<file path="src/rtl/riscv_ctrl_pkg.sv">
// Shared definitions for the RV32I pipeline control unit: opcode constants,
// ALU op codes, per-stage control bundles and the halt/drain FSM states.
// Build option: CTRL_FENCE_DRAIN_EN adds the FENCE_DRAIN state.
package riscv_ctrl_pkg;

  localparam logic [4:0] OPCODE_ARITH_R = 5'b01100;
  localparam logic [4:0] OPCODE_ARITH_I = 5'b00100;
  localparam logic [4:0] OPCODE_LOAD    = 5'b00000;
  localparam logic [4:0] OPCODE_STORE   = 5'b01000;
  localparam logic [4:0] OPCODE_BRANCH  = 5'b11000;
  localparam logic [4:0] OPCODE_AUIPC   = 5'b00101;
  localparam logic [4:0] OPCODE_LUI     = 5'b01101;
  localparam logic [4:0] OPCODE_JAL     = 5'b11011;
  localparam logic [4:0] OPCODE_JALR    = 5'b11001;
  localparam logic [4:0] OPCODE_SYSTEM  = 5'b11100;
  localparam logic [4:0] OPCODE_FENCE   = 5'b00011;

  localparam int ALU_OP_W = 2;
  localparam logic [ALU_OP_W-1:0] ALUOP_ADD   = 2'b00;  // address calc
  localparam logic [ALU_OP_W-1:0] ALUOP_SUB   = 2'b01;  // branch compare
  localparam logic [ALU_OP_W-1:0] ALUOP_FUNCT = 2'b10;  // funct3/funct7 decides
  localparam logic [ALU_OP_W-1:0] ALUOP_LUI   = 2'b11;  // pass immediate

  typedef struct packed {
    logic                memread;
    logic                memtoreg;
    logic                memwrite;
    logic                alusrc;
    logic                regwrite;
    logic                branch;
    logic                jal;
    logic                jalr;
    logic                auipc;
    logic [ALU_OP_W-1:0] aluop;
  } ctrl_t;

  typedef struct packed {
    logic memread;
    logic memwrite;
    logic memtoreg;
    logic regwrite;
  } mem_ctrl_t;

  typedef struct packed {
    logic memtoreg;
    logic regwrite;
  } wb_ctrl_t;

  typedef enum logic [1:0] {
    ST_RUN    = 2'd0,
    ST_DRAIN  = 2'd1,
    ST_HALTED = 2'd2
`ifdef CTRL_FENCE_DRAIN_EN
    , ST_FENCE_DRAIN = 2'd3
`endif
  } state_t;

endpackage

</file>
<file path="src/rtl/ctrl_decoder.sv">
// Combinational RV32I main decoder.
// Ports: opcode/funct3 in; ctrl bundle, source-register usage and
// halt/fence requests out. Build option: CTRL_FENCE_DRAIN_EN turns FENCE
// into a fence request instead of a plain NOP.
module ctrl_decoder
  import riscv_ctrl_pkg::*;
(
  input  logic [4:0] opcode,
  input  logic [2:0] funct3,
  output ctrl_t      ctrl,
  output logic       uses_rs1,
  output logic       uses_rs2,
  output logic       halt_req,
  output logic       fence_req
);

  always_comb begin
    ctrl      = '0;
    uses_rs1  = 1'b1;
    uses_rs2  = 1'b0;
    halt_req  = 1'b0;
    fence_req = 1'b0;
    case (opcode)
      OPCODE_ARITH_R: begin
        ctrl.aluop    = ALUOP_FUNCT;
        ctrl.regwrite = 1'b1;
        uses_rs2      = 1'b1;
      end
      OPCODE_ARITH_I: begin
        ctrl.aluop    = ALUOP_FUNCT;
        ctrl.alusrc   = 1'b1;
        ctrl.regwrite = 1'b1;
      end
      OPCODE_LOAD: begin
        ctrl.aluop    = ALUOP_ADD;
        ctrl.memread  = 1'b1;
        ctrl.memtoreg = 1'b1;
        ctrl.alusrc   = 1'b1;
        ctrl.regwrite = 1'b1;
      end
      OPCODE_STORE: begin
        ctrl.memwrite = 1'b1;
        ctrl.alusrc   = 1'b1;
        uses_rs2      = 1'b1;
      end
      OPCODE_BRANCH: begin
        ctrl.branch = 1'b1;
        ctrl.aluop  = ALUOP_SUB;
        uses_rs2    = 1'b1;
      end
      OPCODE_AUIPC: begin
        ctrl.auipc    = 1'b1;
        ctrl.alusrc   = 1'b1;
        ctrl.regwrite = 1'b1;
        uses_rs1      = 1'b0;
      end
      OPCODE_LUI: begin
        ctrl.aluop    = ALUOP_LUI;
        ctrl.alusrc   = 1'b1;
        ctrl.regwrite = 1'b1;
        uses_rs1      = 1'b0;
      end
      OPCODE_JAL: begin
        ctrl.jal      = 1'b1;
        ctrl.regwrite = 1'b1;
        uses_rs1      = 1'b0;
      end
      OPCODE_JALR: begin
        ctrl.jalr     = 1'b1;
        ctrl.alusrc   = 1'b1;
        ctrl.regwrite = 1'b1;
      end
      OPCODE_SYSTEM: halt_req = (funct3 == 3'd0);  // ECALL/EBREAK only
`ifdef CTRL_FENCE_DRAIN_EN
      OPCODE_FENCE:  fence_req = 1'b1;
`endif
      default: ;
    endcase
  end

endmodule

</file>
<file path="src/rtl/pipeline_ctrl_unit.sv">
// Pipelined control unit: decodes IF/ID, carries controls through EX/MEM/WB,
// detects load-use hazards, squashes on taken branches and runs the
// ECALL/EBREAK halt-drain FSM.
// Ports: clk/rst_n (async low); id_valid/id_inst/ex_branch_taken in;
// stall/flush_if_id, ex_*/mem_*/wb_* stage controls and halted out.
// Build option: CTRL_FENCE_DRAIN_EN makes FENCE drain the pipe then resume.
module pipeline_ctrl_unit
  import riscv_ctrl_pkg::*;
#(
  parameter int ALUOP_W     = 2,
  parameter int DRAIN_DEPTH = 3
) (
  input  logic               clk,
  input  logic               rst_n,
  input  logic               id_valid,
  input  logic [31:0]        id_inst,
  input  logic               ex_branch_taken,
  output logic               stall,
  output logic               flush_if_id,
  output logic               ex_valid,
  output logic               ex_memread,
  output logic               ex_memtoreg,
  output logic               ex_memwrite,
  output logic               ex_alusrc,
  output logic               ex_regwrite,
  output logic               ex_branch,
  output logic               ex_jal,
  output logic               ex_jalr,
  output logic               ex_auipc,
  output logic [ALUOP_W-1:0] ex_aluop,
  output logic [4:0]         ex_rd,
  output logic               mem_valid,
  output logic               mem_memread,
  output logic               mem_memwrite,
  output logic               mem_memtoreg,
  output logic               mem_regwrite,
  output logic               wb_valid,
  output logic               wb_memtoreg,
  output logic               wb_regwrite,
  output logic               halted
);

  localparam int STAGES = 3;  // EX, MEM, WB

  ctrl_t     dec_ctrl, ex_q;
  mem_ctrl_t mem_q;
  wb_ctrl_t  wb_q;
  logic [STAGES:1] vld_pipe;
  logic [4:0] ex_rd_q;
  logic uses_rs1, uses_rs2, halt_req, fence_req;
  logic hazard, accept, issue;
  state_t state, state_nx;
  logic [3:0] cnt, cnt_nx;

  logic unused_inst;
  assign unused_inst = ^{id_inst[31:25], id_inst[1:0]};

  ctrl_decoder u_dec (
    .opcode    (id_inst[6:2]),
    .funct3    (id_inst[14:12]),
    .ctrl      (dec_ctrl),
    .uses_rs1  (uses_rs1),
    .uses_rs2  (uses_rs2),
    .halt_req  (halt_req),
    .fence_req (fence_req)
  );

  assign hazard = vld_pipe[1] & ex_q.memread & (ex_rd_q != 5'd0) &
                  ((uses_rs1 & (ex_rd_q == id_inst[19:15])) |
                   (uses_rs2 & (ex_rd_q == id_inst[24:20])));

  // A branch squash wins over everything happening in ID.
  assign flush_if_id = ex_branch_taken;

  // State register and drain counter
  always_ff @(posedge clk or negedge rst_n) begin
    if (!rst_n) begin
      state <= ST_RUN;
      cnt   <= '0;
    end else begin
      state <= state_nx;
      cnt   <= cnt_nx;
    end
  end

  // Next state
  always_comb begin
    state_nx = state;
    cnt_nx   = cnt;
    case (state)
      ST_RUN: begin
        if (accept & halt_req) begin
          state_nx = ST_DRAIN;
          cnt_nx   = 4'(DRAIN_DEPTH);
        end
`ifdef CTRL_FENCE_DRAIN_EN
        else if (accept & fence_req) begin
          state_nx = ST_FENCE_DRAIN;
          cnt_nx   = 4'(DRAIN_DEPTH);
        end
`endif
      end
      ST_DRAIN: begin
        if (cnt == 4'd0) state_nx = ST_HALTED;
        else             cnt_nx   = cnt - 4'd1;
      end
`ifdef CTRL_FENCE_DRAIN_EN
      // Leave on the 1->0 step so stall is already low when cnt reads 0.
      ST_FENCE_DRAIN: begin
        cnt_nx = cnt - 4'd1;
        if (cnt == 4'd1) state_nx = ST_RUN;
      end
`endif
      default: ;
    endcase
  end

  // FSM outputs
  always_comb begin
    stall  = 1'b0;
    halted = 1'b0;
    accept = 1'b0;
    case (state)
      ST_RUN: begin
        stall  = ~ex_branch_taken & hazard;
        accept = id_valid & ~ex_branch_taken & ~hazard;
      end
      ST_HALTED: begin
        stall  = 1'b1;
        halted = 1'b1;
      end
      default: stall = 1'b1;
    endcase
  end

  // Halt/fence requests are consumed by the FSM and enter EX as bubbles.
  assign issue = accept & ~halt_req & ~fence_req;

  always_ff @(posedge clk or negedge rst_n) begin
    if (!rst_n) begin
      vld_pipe <= '0;
      ex_q     <= '0;
      ex_rd_q  <= '0;
      mem_q    <= '0;
      wb_q     <= '0;
    end else begin
      vld_pipe <= {vld_pipe[STAGES-1:1], issue};
      ex_q     <= issue ? dec_ctrl : '0;
      ex_rd_q  <= issue ? id_inst[11:7] : 5'd0;
      mem_q    <= '{memread: ex_q.memread, memwrite: ex_q.memwrite,
                    memtoreg: ex_q.memtoreg, regwrite: ex_q.regwrite};
      wb_q     <= '{memtoreg: mem_q.memtoreg, regwrite: mem_q.regwrite};
    end
  end

  assign ex_valid     = vld_pipe[1];
  assign ex_memread   = ex_q.memread;
  assign ex_memtoreg  = ex_q.memtoreg;
  assign ex_memwrite  = ex_q.memwrite;
  assign ex_alusrc    = ex_q.alusrc;
  assign ex_regwrite  = ex_q.regwrite;
  assign ex_branch    = ex_q.branch;
  assign ex_jal       = ex_q.jal;
  assign ex_jalr      = ex_q.jalr;
  assign ex_auipc     = ex_q.auipc;
  assign ex_aluop     = ALUOP_W'(ex_q.aluop);
  assign ex_rd        = ex_rd_q;
  assign mem_valid    = vld_pipe[2];
  assign mem_memread  = mem_q.memread;
  assign mem_memwrite = mem_q.memwrite;
  assign mem_memtoreg = mem_q.memtoreg;
  assign mem_regwrite = mem_q.regwrite;
  assign wb_valid     = vld_pipe[3];
  assign wb_memtoreg  = wb_q.memtoreg;
  assign wb_regwrite  = wb_q.regwrite;

endmodule

</file>
<file path="config.mk">
export PLATFORM = ihp-sg13g2
export DESIGN_NAME = pipeline_ctrl_unit
export DESIGN_NICKNAME = d
export VERILOG_FILES = /design/src/rtl/riscv_ctrl_pkg.sv /design/src/rtl/ctrl_decoder.sv /design/src/rtl/pipeline_ctrl_unit.sv
export SDC_FILE = /design/constraint.sdc
export NUM_CORES = 1
export LEC_CHECK = 0
export BUFFER_PORTS_ARGS = -buffer_cell sg13g2_buf_4
export CORE_AREA = 20 20 125 128
export DETAILED_ROUTE_END_ITERATION = 10
export DIE_AREA = 0 0 145 148
export PLACE_DENSITY = 0.52
export RECOVER_POWER = 25
export SLEW_MARGIN = 20
export SYNTH_ARGS = -nofsm -noshare
export SYNTH_HDL_FRONTEND = slang
export SYNTH_HIERARCHICAL = 1
export SYNTH_SLANG_ARGS = --single-unit
</file>
<file path="constraint.sdc">
create_clock -name clk -period 1.5 [get_ports clk]
set_clock_uncertainty 0.2 [all_clocks]
set_input_delay 0.3 -clock clk [delete_from_list [all_inputs] [get_ports clk]]
set_output_delay 0.3 -clock clk [all_outputs]
set_load 0.03 [all_outputs]
</file>
==> impl_results.md, run 1 <==
* XOR/XNOR Fraction of Synth Area at 0.0540
* Share of layout cells above drive strength 1 at 0.352
* Clock-pin slew on the worst setup and hold paths at about 40 ps
* Drt pass-1 iters at 4
* Max-fanout violation count at 0
* Core area at approximately 0.011 sq mm
* Tmin final at 1650 ps
* Die area at between 0.02 and 0.025 sq mm
* Vias in the first global route at ~1300
* WL final at around 5.7 mm
* Mux contribution to synthesized area at 0
* CTS H-tree lvls at 3
* Final Max Tran Viols at 0
* Yosys cell types at 27
* WL/cell at around 23 um
* Buf+Inv Stages, Crit Path at 2
* I/O pin count at 64
* Hold Startpoint: mem_regwrite
* Reg2Reg Setup Slack at roughly 110 ps
* Vias per cell at a little under 5
* Hold Fails Final Rpt at 0
* Seq/Total Area, Yosys at 0.565
* Avg Inst Size Synth at 17.3 sq um
* 1st-iter DRT viols at 72
* Delay-heaviest family, CP: simple AND/OR/NAND/NOR gates
* Mapped cell area at ~0.0027 sq mm
* Complex-gate fraction of the synthesized area at 0.0661
* Setup_tns at -150 ps
* Cell chain of the critical path: buf_4 -> or2_2 -> nor2_2 -> o21ai_1 -> and2_1 -> a22oi_1 -> nor3_2 -> or2_2 -> buf_8
* Worst reg2reg path startpoint: ex_rd[2]
* Peak Freq at ~600 MHz
* Layout Nets at roughly 280
* CP Capture Type: output port
* FF-to-FF End: cnt[2]
* Register bit total from synthesis at 31
* Outcome: finished, violations left
* Simple-gate share of the synthesized area at 0.227
* Area of the multi-input gates at ~960 sq um
* Largest net degree at the start of global routing at 9
* Grt ovf at 0
* Crit path DAT at ~1200 ps
* Initial antenna violation count at 0
* Synth Warn # at 4
* # diodes at 0
* Total GRT Usage at 0.0389
* Critical Path Most Common Cell: or2_2
* LEAKAGE at between 0.4 and 0.5 uW
* Setup-failing EPs final at 1
* Hold path cells at 0
* Max Cap Viol at 0
* Initial Utilization at 0.252
* Clk buf depth at 2
* CP Data Required Time at 1000 ps
* Antenna-violating nets left at 0
* Slowest-stage cell, CP: or2_2
* Sequential cell area at around 0.0015 sq mm
* Fin crit share at 1.10
* FF-to-FF path depth at 6
* # Taps at 0
* Worst skew pair latency at 220 ps
* Final hold slack at 7.51 ps
* Chip width at about 150 um
* Stages on the worst setup path at 9
* Crit path setup slack, layout at -150 ps
* Syn Inst Count at approximately 160
* Hold Path Sink: wb_regwrite
* Slew @ Worst Pin at a little over 300 ps
* Worst Setup Start Kind: primary input
* CTS sink cnt at 31
* Root Driver: buf_4
* FP Rows at 27
* Die height at 148 um
* Worst min-delay path class: flop to flop
* Yosys top cell by area: dfrbpq_1
* Most used DFF post-synth: dfrbpq_1
* First-pass GRT wire length at roughly 8.7 mm
* # DRC at 0
* Crit-path max FO at 3
* I/O Buffers at 54
* CTS Buf Count at 9
* Syn-to-layout area delta at 42.5%
* Post-synth top area share at 0.565
* PD cells at 521 mW/mm^2
* Count leader, synth: dfrbpq_1
* Worst slew margin at 0.880
* WS Path Type: primary input to output port
* Gpl congestion at between 0.5 and 0.6
* Max IR drop VDD at ~0.0033 V
* Largest family of logic cells by synthesized area: simple AND/OR/NAND/NOR gates
* Total power at about 2000 uW
* Fill count at about 700
* Synth cell count leaders: dfrbpq_1, inv_1, nor2_1
* Critical Path Max Stage Delay at approximately 150 ps
* RSZ-0062 raised after global routing: yes
* TritonCTS clock tree: built
* HPWL Detailed at about 4.6 mm
* Violated checks: setup timing
* Synth top area cells: dfrbpq_1, nor2_1, inv_1
* Detailed-route via count at about 1200
* Mapped Nets at 191
## metal layers
metal	global-route usage	wire [um]	vias up
Metal5	0	0	-
Metal4	0	25	0
Metal2	0.0874	2860	512
Metal3	0.0701	2800	8
Metal1	-	-	690
## cell families after synthesis
kind of cell	count (synthesis)
compound gates	18
simple gates	65
flops	31
xor+xnor	10
other cells	1
buf+inv	30
## registers in the layout, summed over array words and instances, names as in the netlist, 2 cells and up
| name | flops |
|---|---|
| cnt | 4 |
| state | 2 |
| ex_aluop | 2 |
| vld_pipe | 3 |
| ex_rd | 5 |
## area by class of cell
| type | instances | area share |
|---|---|---|
| clock buffers | 9 | 0.0341 |
| clock inverters | 1 | 0.00142 |
| inverters | 24 | 0.0346 |
| multi-input cells | 93 | 0.250 |
| flip-flops and latches | 31 | 0.399 |
| tie cells | 1 | 0.00190 |
| repair buffers | 85 | 0.280 |
## worst max-delay path by stage
stage / from / end / slack, ps
3_3_place_gp: id_inst[3] / stall / -170
2_1_floorplan: id_inst[4] / stall / 10
5_1_grt: id_inst[6] / stall / -220
4_1_cts: ex_rd[4] / stall / -160
6_report: id_inst[6] / stall / -150
3_5_place_dp: id_inst[3] / stall / -190
## per-stage QoR
step	cell area [sq um]	worst slack, ps	instances	utilization
floorplan	2690	14.0	155	-
CTS	3750	-165	240	0.351
global placement	3560	-174	226	0.333
finish	3830	-150	244	0.358
detailed placement	3560	-186	226	0.333
global route	3830	-216	244	0.358
## cells in the final DEF (no fill, tap or decap), types with 3 or more instances in the layout
master / count
nand2b_1: 5
dfrbpq_1: 27
buf_4: 60
a22oi_1: 4
xor2_1: 8
inv_1: 24
and2_1: 5
nor2b_1: 5
o21ai_1: 6
nor4_2: 3
nor2_2: 10
buf_1: 28
a21oi_1: 6
nor3_1: 7
nor2_1: 17
dfrbpq_2: 4
## power by group
part	internal (uW)	total [uW]	switching, uW
Combinational	180	334	154
Clock	221	416	195
Sequential	1200	1240	43.2
Total	1600	1990	391
## worst reg2reg max path, stage by stage, from the launching register on
cell and delay, ps:
dfrbpq_2 200, xor2_1 110, nor4_2 160, a22oi_1 130, buf_1 100, o21ai_1 220, a21o_1 170
## repair_timing
| action | in CTS | in global routing |
|---|---|---|
| pin swaps | 5 | 12 |
| endpoints found under the hold margin | 0 | 1 |
| hold buffers | 0 | 1 |
| setup endpoints to repair | 1 | 1 |
| setup buffers | 4 | 3 |
| resized for setup | 7 | 4 |
(Power assumes the default switching activity.)
==> inputs of run 2 (changes only) <==
ABC_AREA = 1   (was default)
CORE_AREA = 20 20 127 130   (was 20 20 125 128)
DIE_AREA = 0 0 147 150   (was 0 0 145 148)
==> impl_results.md, run 2 <==
* Outcome: finished, violations left
* Violated checks: setup timing
* Core area at approximately 0.011 sq mm
* Hold Path Sink: mem_memtoreg
* WL final at 5.92 mm
* TritonCTS clock tree: built
* Crit-path max FO at 3
* Grt ovf at 0
* Initial antenna violation count at 0
* Final Max Tran Viols at 0
* Critical Path Max Stage Delay at ~140 ps
* WL/cell at 21.4 um
* Peak Freq at just under 600 MHz
* Fill count at approximately 740
* Slowest-stage cell, CP: buf_4
* Chip width at between 100 and 150 um
* Largest net degree at the start of global routing at 9
* CTS sink cnt at 31
* Commonest cells after routing, fill and taps aside: buf_4, nand2_1, buf_1, dfrbpq_1, inv_1
* Count leader, synth: nand2_1
* CTS Buf Count at 9
* LEAKAGE at between 0.4 and 0.5 uW
* Crit path setup slack, layout at -216 ps
* Stages on the worst setup path at 11
* GR Util Metal3 at 0.0650
* HPWL Detailed at around 4.7 mm
* Buf+Inv Stages, Crit Path at 2
* I/O Buffers at 54
* Root Driver: buf_4
* Total GRT Usage at 0.0388
* Clk buf depth at 2
* WS Path Type: primary input to output port
* Synth top area cells: dfrbpq_1, nand2_1, nor2_1
* Delay-heaviest family, CP: simple AND/OR/NAND/NOR gates
* Crit path DAT at roughly 1200 ps
* Routing usage on Metal4 at 0
* Vias per cell at roughly 4.8
* Total power at between 1500 and 2000 uW
* Most common cell after layout, fill and taps aside: buf_4
* Hold-fix buffers at CTS at 0
* Syn Inst Count at between 150 and 200
* Hold Startpoint: ex_memtoreg
* Post-synth top area share at 0.546
* Cell chain of the critical path: buf_16 -> nor2_2 -> nand3_1 -> o21ai_1 -> nand2_1 -> nor2_1 -> nand3_1 -> nand2_2 -> nand2_2 -> o21ai_1 -> buf_4
* # DRC at 0
* Reg2Reg Setup Slack at approximately 100 ps
* CTS H-tree lvls at 3
* Slew @ Worst Pin at between 200 and 250 ps
* Tmin final at about 1700 ps
* Max-fanout violation count at 0
* CP Data Required Time at 1000 ps
* Worst Setup Start Kind: primary input
* Worst slew margin at 0.906
* Initial Utilization at 0.247
* Vias in the first global route at roughly 1400
* GR peak layer: Metal2
* Yosys cell types at 23
* Syn-to-layout area delta at 48.1%
* FF-to-FF End: cnt[1]
* Max IR drop VDD at roughly 0.0045 V
* Setup-failing EPs final at 1
* First-pass GRT wire length at 8.84 mm
* Hold path cells at 0
* Share of layout cells above drive strength 1 at 0.366
* Fin crit share at 1.14
* Mapped cell area at 0.00278 sq mm
* Metal2 Use GR at 0.0939
* Yosys top cell by area: dfrbpq_1
* Die height at about 150 um
* Register bit total from synthesis at 31
* Worst reg2reg path startpoint: ex_rd[1]
* # Taps at 0
* Mapped Nets at between 200 and 250
* I/O pin count at between 60 and 70
* # diodes at 0
* Drt pass-1 iters at 4
* CP Capture Type: output port
* Setup_tns at -216 ps
* Clock-pin slew on the worst setup and hold paths at about 30 ps
* FP Rows at 28
* Die area at ~0.022 sq mm
* Detailed-route via count at ~1300
* Gpl congestion at approximately 0.52
* 1st-iter DRT viols at 45
* Seq/Total Area, Yosys at 0.546
* Layout Nets at ~310
* Avg Inst Size Synth at about 16 sq um
* Max FFs per register at 5
* RSZ-0062 raised after global routing: yes
* Synth cell count leaders: nand2_1, dfrbpq_1, inv_1
* Most used DFF post-synth: dfrbpq_1
* FF-to-FF path depth at 13
* Synth Warn # at 4
* Antenna-violating nets left at 0
* Hold Fails Final Rpt at 0
* PD cells at ~400 mW/mm^2
* Worst skew pair latency at approximately 220 ps
* Worst min-delay path class: flop to flop
* Max Cap Viol at 0
## run 2: changes by cell type in the layout (fill, tap and decap cells not counted), sizes merged, moves of 5 or more
cell   before  now
buf        93  101
nor2b       5   17
nor2       27   22
and2        5    0
nand3       2   14
nand2       2   44
nor3        8    2
## run 2: worst max-delay path by stage
stage / slack, ps / to / start
6_report: -220 / stall / id_inst[2]
5_1_grt: -320 / stall / id_inst[2]
4_1_cts: -220 / stall / id_inst[3]
3_5_place_dp: -240 / stall / id_inst[4]
3_3_place_gp: -250 / stall / id_inst[5]
2_1_floorplan: -90 / stall / id_inst[3]
## run 2: cells by family after synthesis
family / count (synthesis) / share of synthesized area
other cells: 1 / 0.00261
xor+xnor: 4 / 0.0209
compound gates: 8 / 0.0267
flops: 31 / 0.546
buf+inv: 32 / 0.0828
simple gates: 103 / 0.321
## run 2: metrics by stage
stage | instances | setup slack (ps) | cell area [sq um] | hold slack, ps | utilization
2_1_floorplan | 179 | -93.8 | 2790 | 81.7 | -
3_3_place_gp | 257 | -249 | 3770 | -2.65 | 0.334
3_5_place_dp | 257 | -241 | 3770 | -2.05 | 0.334
4_1_cts | 275 | -220 | 4060 | 10.8 | 0.360
5_1_grt | 276 | -325 | 4120 | 7.56 | 0.365
6_report | 276 | -216 | 4120 | 9.10 | 0.365
## run 2: cell type report
type / count / area [sq um] / share of cell area
clock buffers: 9 / 131 / 0.0317
clock inverters: 1 / 5.44 / 0.00132
inverters: 27 / 163 / 0.0396
multi-input cells: 115 / 1070 / 0.259
flip-flops and latches: 31 / 1520 / 0.369
tie cells: 1 / 7.26 / 0.00176
repair buffers: 92 / 1230 / 0.298
## run 2: metal layers
layer,wire [um],share of wire
Metal5,0,0
Metal4,53,0.0090
Metal3,2700,0.46
Metal2,3160,0.53
## run 2: repair_timing
item,4_1_cts,5_1_grt
pin swaps,9,8
setup buffers,8,4
gates resized for setup,9,8
setup endpoints to repair,1,23
## run 2: power breakdown
part	switching (uW)	internal [uW]	total (uW)
clock	195	221	416
sequential	0	1110	1110
combinational	46.0	75.2	121
total	241	1410	1650
==> inputs of run 3 (changes only) <==
clock period = 1.85 ns   (was 1.5 ns; I/O delays follow)
==> impl_results.md, run 3 (same netlist as run 2, synthesis figures left out) <==
* Outcome: finished, violations left
* Violated checks: setup timing
* Root Driver: buf_4
* Share of layout cells above drive strength 1 at 0.328
* Worst min-delay path class: flop to flop
* Power share of the combinational group at 0.080
* TritonCTS clock tree: built
* Slew @ Worst Pin at between 200 and 300 ps
* Vias in the first global route at 1507
* Placed cells at around 260
* Total GRT Usage at 0.0412
* Grt ovf at 0
* Sequential group share of total power at 0.675
* Total power at around 1300 uW
* I/O Buffers at 54
* Hold Fails Final Rpt at 0
* 1st-iter DRT viols at 47
* PD cells at ~330 mW/mm^2
* Final Max Tran Viols at 0
* WL final at roughly 6.2 mm
* CTS Buf Count at 9
* Antenna-violating nets left at 0
* Final std cells w/o fill at 290
* Worst skew pair latency at around 220 ps
* Crit path setup slack, layout at -105 ps
* Max IR drop VDD at about 0.004 V
* Final Util at 0.364
* Max-fanout violation count at 0
* Gpl congestion at about 0.52
* WS Path Type: primary input to output port
* Setup-failing EPs final at 1
* WL/cell at 21.4 um
* Layout Nets at roughly 330
* Tmin final at 1960 ps
* # DRC at 0
* LEAKAGE at roughly 0.47 uW
* Fill count at 759
* Die area at 0.0221 sq mm
* Most common cell after layout, fill and taps aside: buf_4
* Max Cap Viol at 0
* FP Rows at 28
* Largest net degree at the start of global routing at 9
* Commonest cells after routing, fill and taps aside: buf_4, buf_1, nand2_1, dfrbpq_1, inv_1
* Fin crit share at 1.06
* Switching portion of total power at 0.143
* CP Data Required Time at 1280 ps
* Clock-pin slew on the worst setup and hold paths at around 40 ps
* CTS H-tree lvls at 3
* Die height at 150 um
* Vias per cell at approximately 4.8
* HPWL Detailed at approximately 4.8 mm
* I/O pin count at 64
* Dpl ws at -84.0 ps
* # Taps at 0
* Core area at around 0.011 sq mm
* Crit path DAT at between 1000 and 1500 ps
* Drt pass-1 iters at 4
* # diodes at 0
* Initial Utilization at 0.247
* Crit-path max FO at 3
* First-pass GRT wire length at around 9.5 mm
* Net Switching at between 150 and 200 uW
* CTS sink cnt at 31
* Chip width at around 150 um
* Clk pwr share at 0.245
* CP Capture Type: output port
* Clk buf depth at 2
* Worst Setup Start Kind: primary input
* RSZ-0062 raised after global routing: yes
* Syn-to-layout area delta at 47.7%
* Worst slew margin at 0.899
* Detailed-route via count at between 1000 and 1500
* Final hold slack at 6.66 ps
* Pint at 1150 uW
* Peak Freq at 511 MHz
* Max FFs per register at 5
* Initial antenna violation count at 0
-- run 3: power by group through the flow --
| stage | Combinational (uW) | Clock (uW) | Sequential [uW] |
|---|---|---|---|
| 3_5_place_dp | 86.3 | 0 | 912 |
| 2_1_floorplan | 30.0 | 0 | 912 |
| 5_1_grt | 116 | 361 | 901 |
| 4_1_cts | 104 | 337 | 902 |
| 6_report | 108 | 328 | 902 |
| 3_3_place_gp | 85.7 | 0 | 912 |
-- run 3: path summary, 6_finish.rpt --
check	startpoint	to	slack, ps	cells after the start
worst min register to register	ex_memtoreg	mem_memtoreg	7	0
worst max register to register	ex_rd[1]	cnt[2]	450	13
worst max-delay path	id_inst[3]	stall	-110	12
min in group asynchronous	rst_n	ex_aluop[1]	250	1
worst min-delay path	ex_memtoreg	mem_memtoreg	7	0
max in group asynchronous	rst_n	ex_rd[1]	890	2
-- run 3: repair_timing --
action                                  CTS  global route
endpoints found under the setup margin    1             7
hold buffers                              0             0
pin swaps                                 8             6
setup buffers                            29             5
resized for setup                         7             7
-- run 3: final cells by class --
type	instances	area (sq um)	area share
clock buffer	9	131	0.0318
sequential	31	1520	0.370
tie	1	7.26	0.00177
timing repair buffer	106	1240	0.302
clock inverter	1	5.44	0.00132
inverter	27	165	0.0402
multi-input combinational	115	1040	0.253
-- run 3: layer usage --
layer   track usage  vias up  wire length [um]
Metal1            -      791                 -
Metal2        0.101      589              3370
Metal3       0.0677       16              2730
Metal4      0.00108        0                89
Metal5            0        -                 0
-- run 3: critical path, stage by stage --
cell and delay [ps]:
buf_16 60, nor2_2 80, buf_2 90, inv_2 30, o21ai_1 140, nand2_1 80
nor2_1 60, nand3_1 90, nand2_1 60, nand2_2 60, o21ai_1 110, buf_4 140
-- run 3: metrics by stage --
stage                     setup TNS [ps]  area (sq um)
after floorplan                        0          2780
after global placement             -75.3          3700
after detailed placement           -84.0          3700
after CTS                          -29.4          4100
after global routing                -184          4110
final                               -105          4110
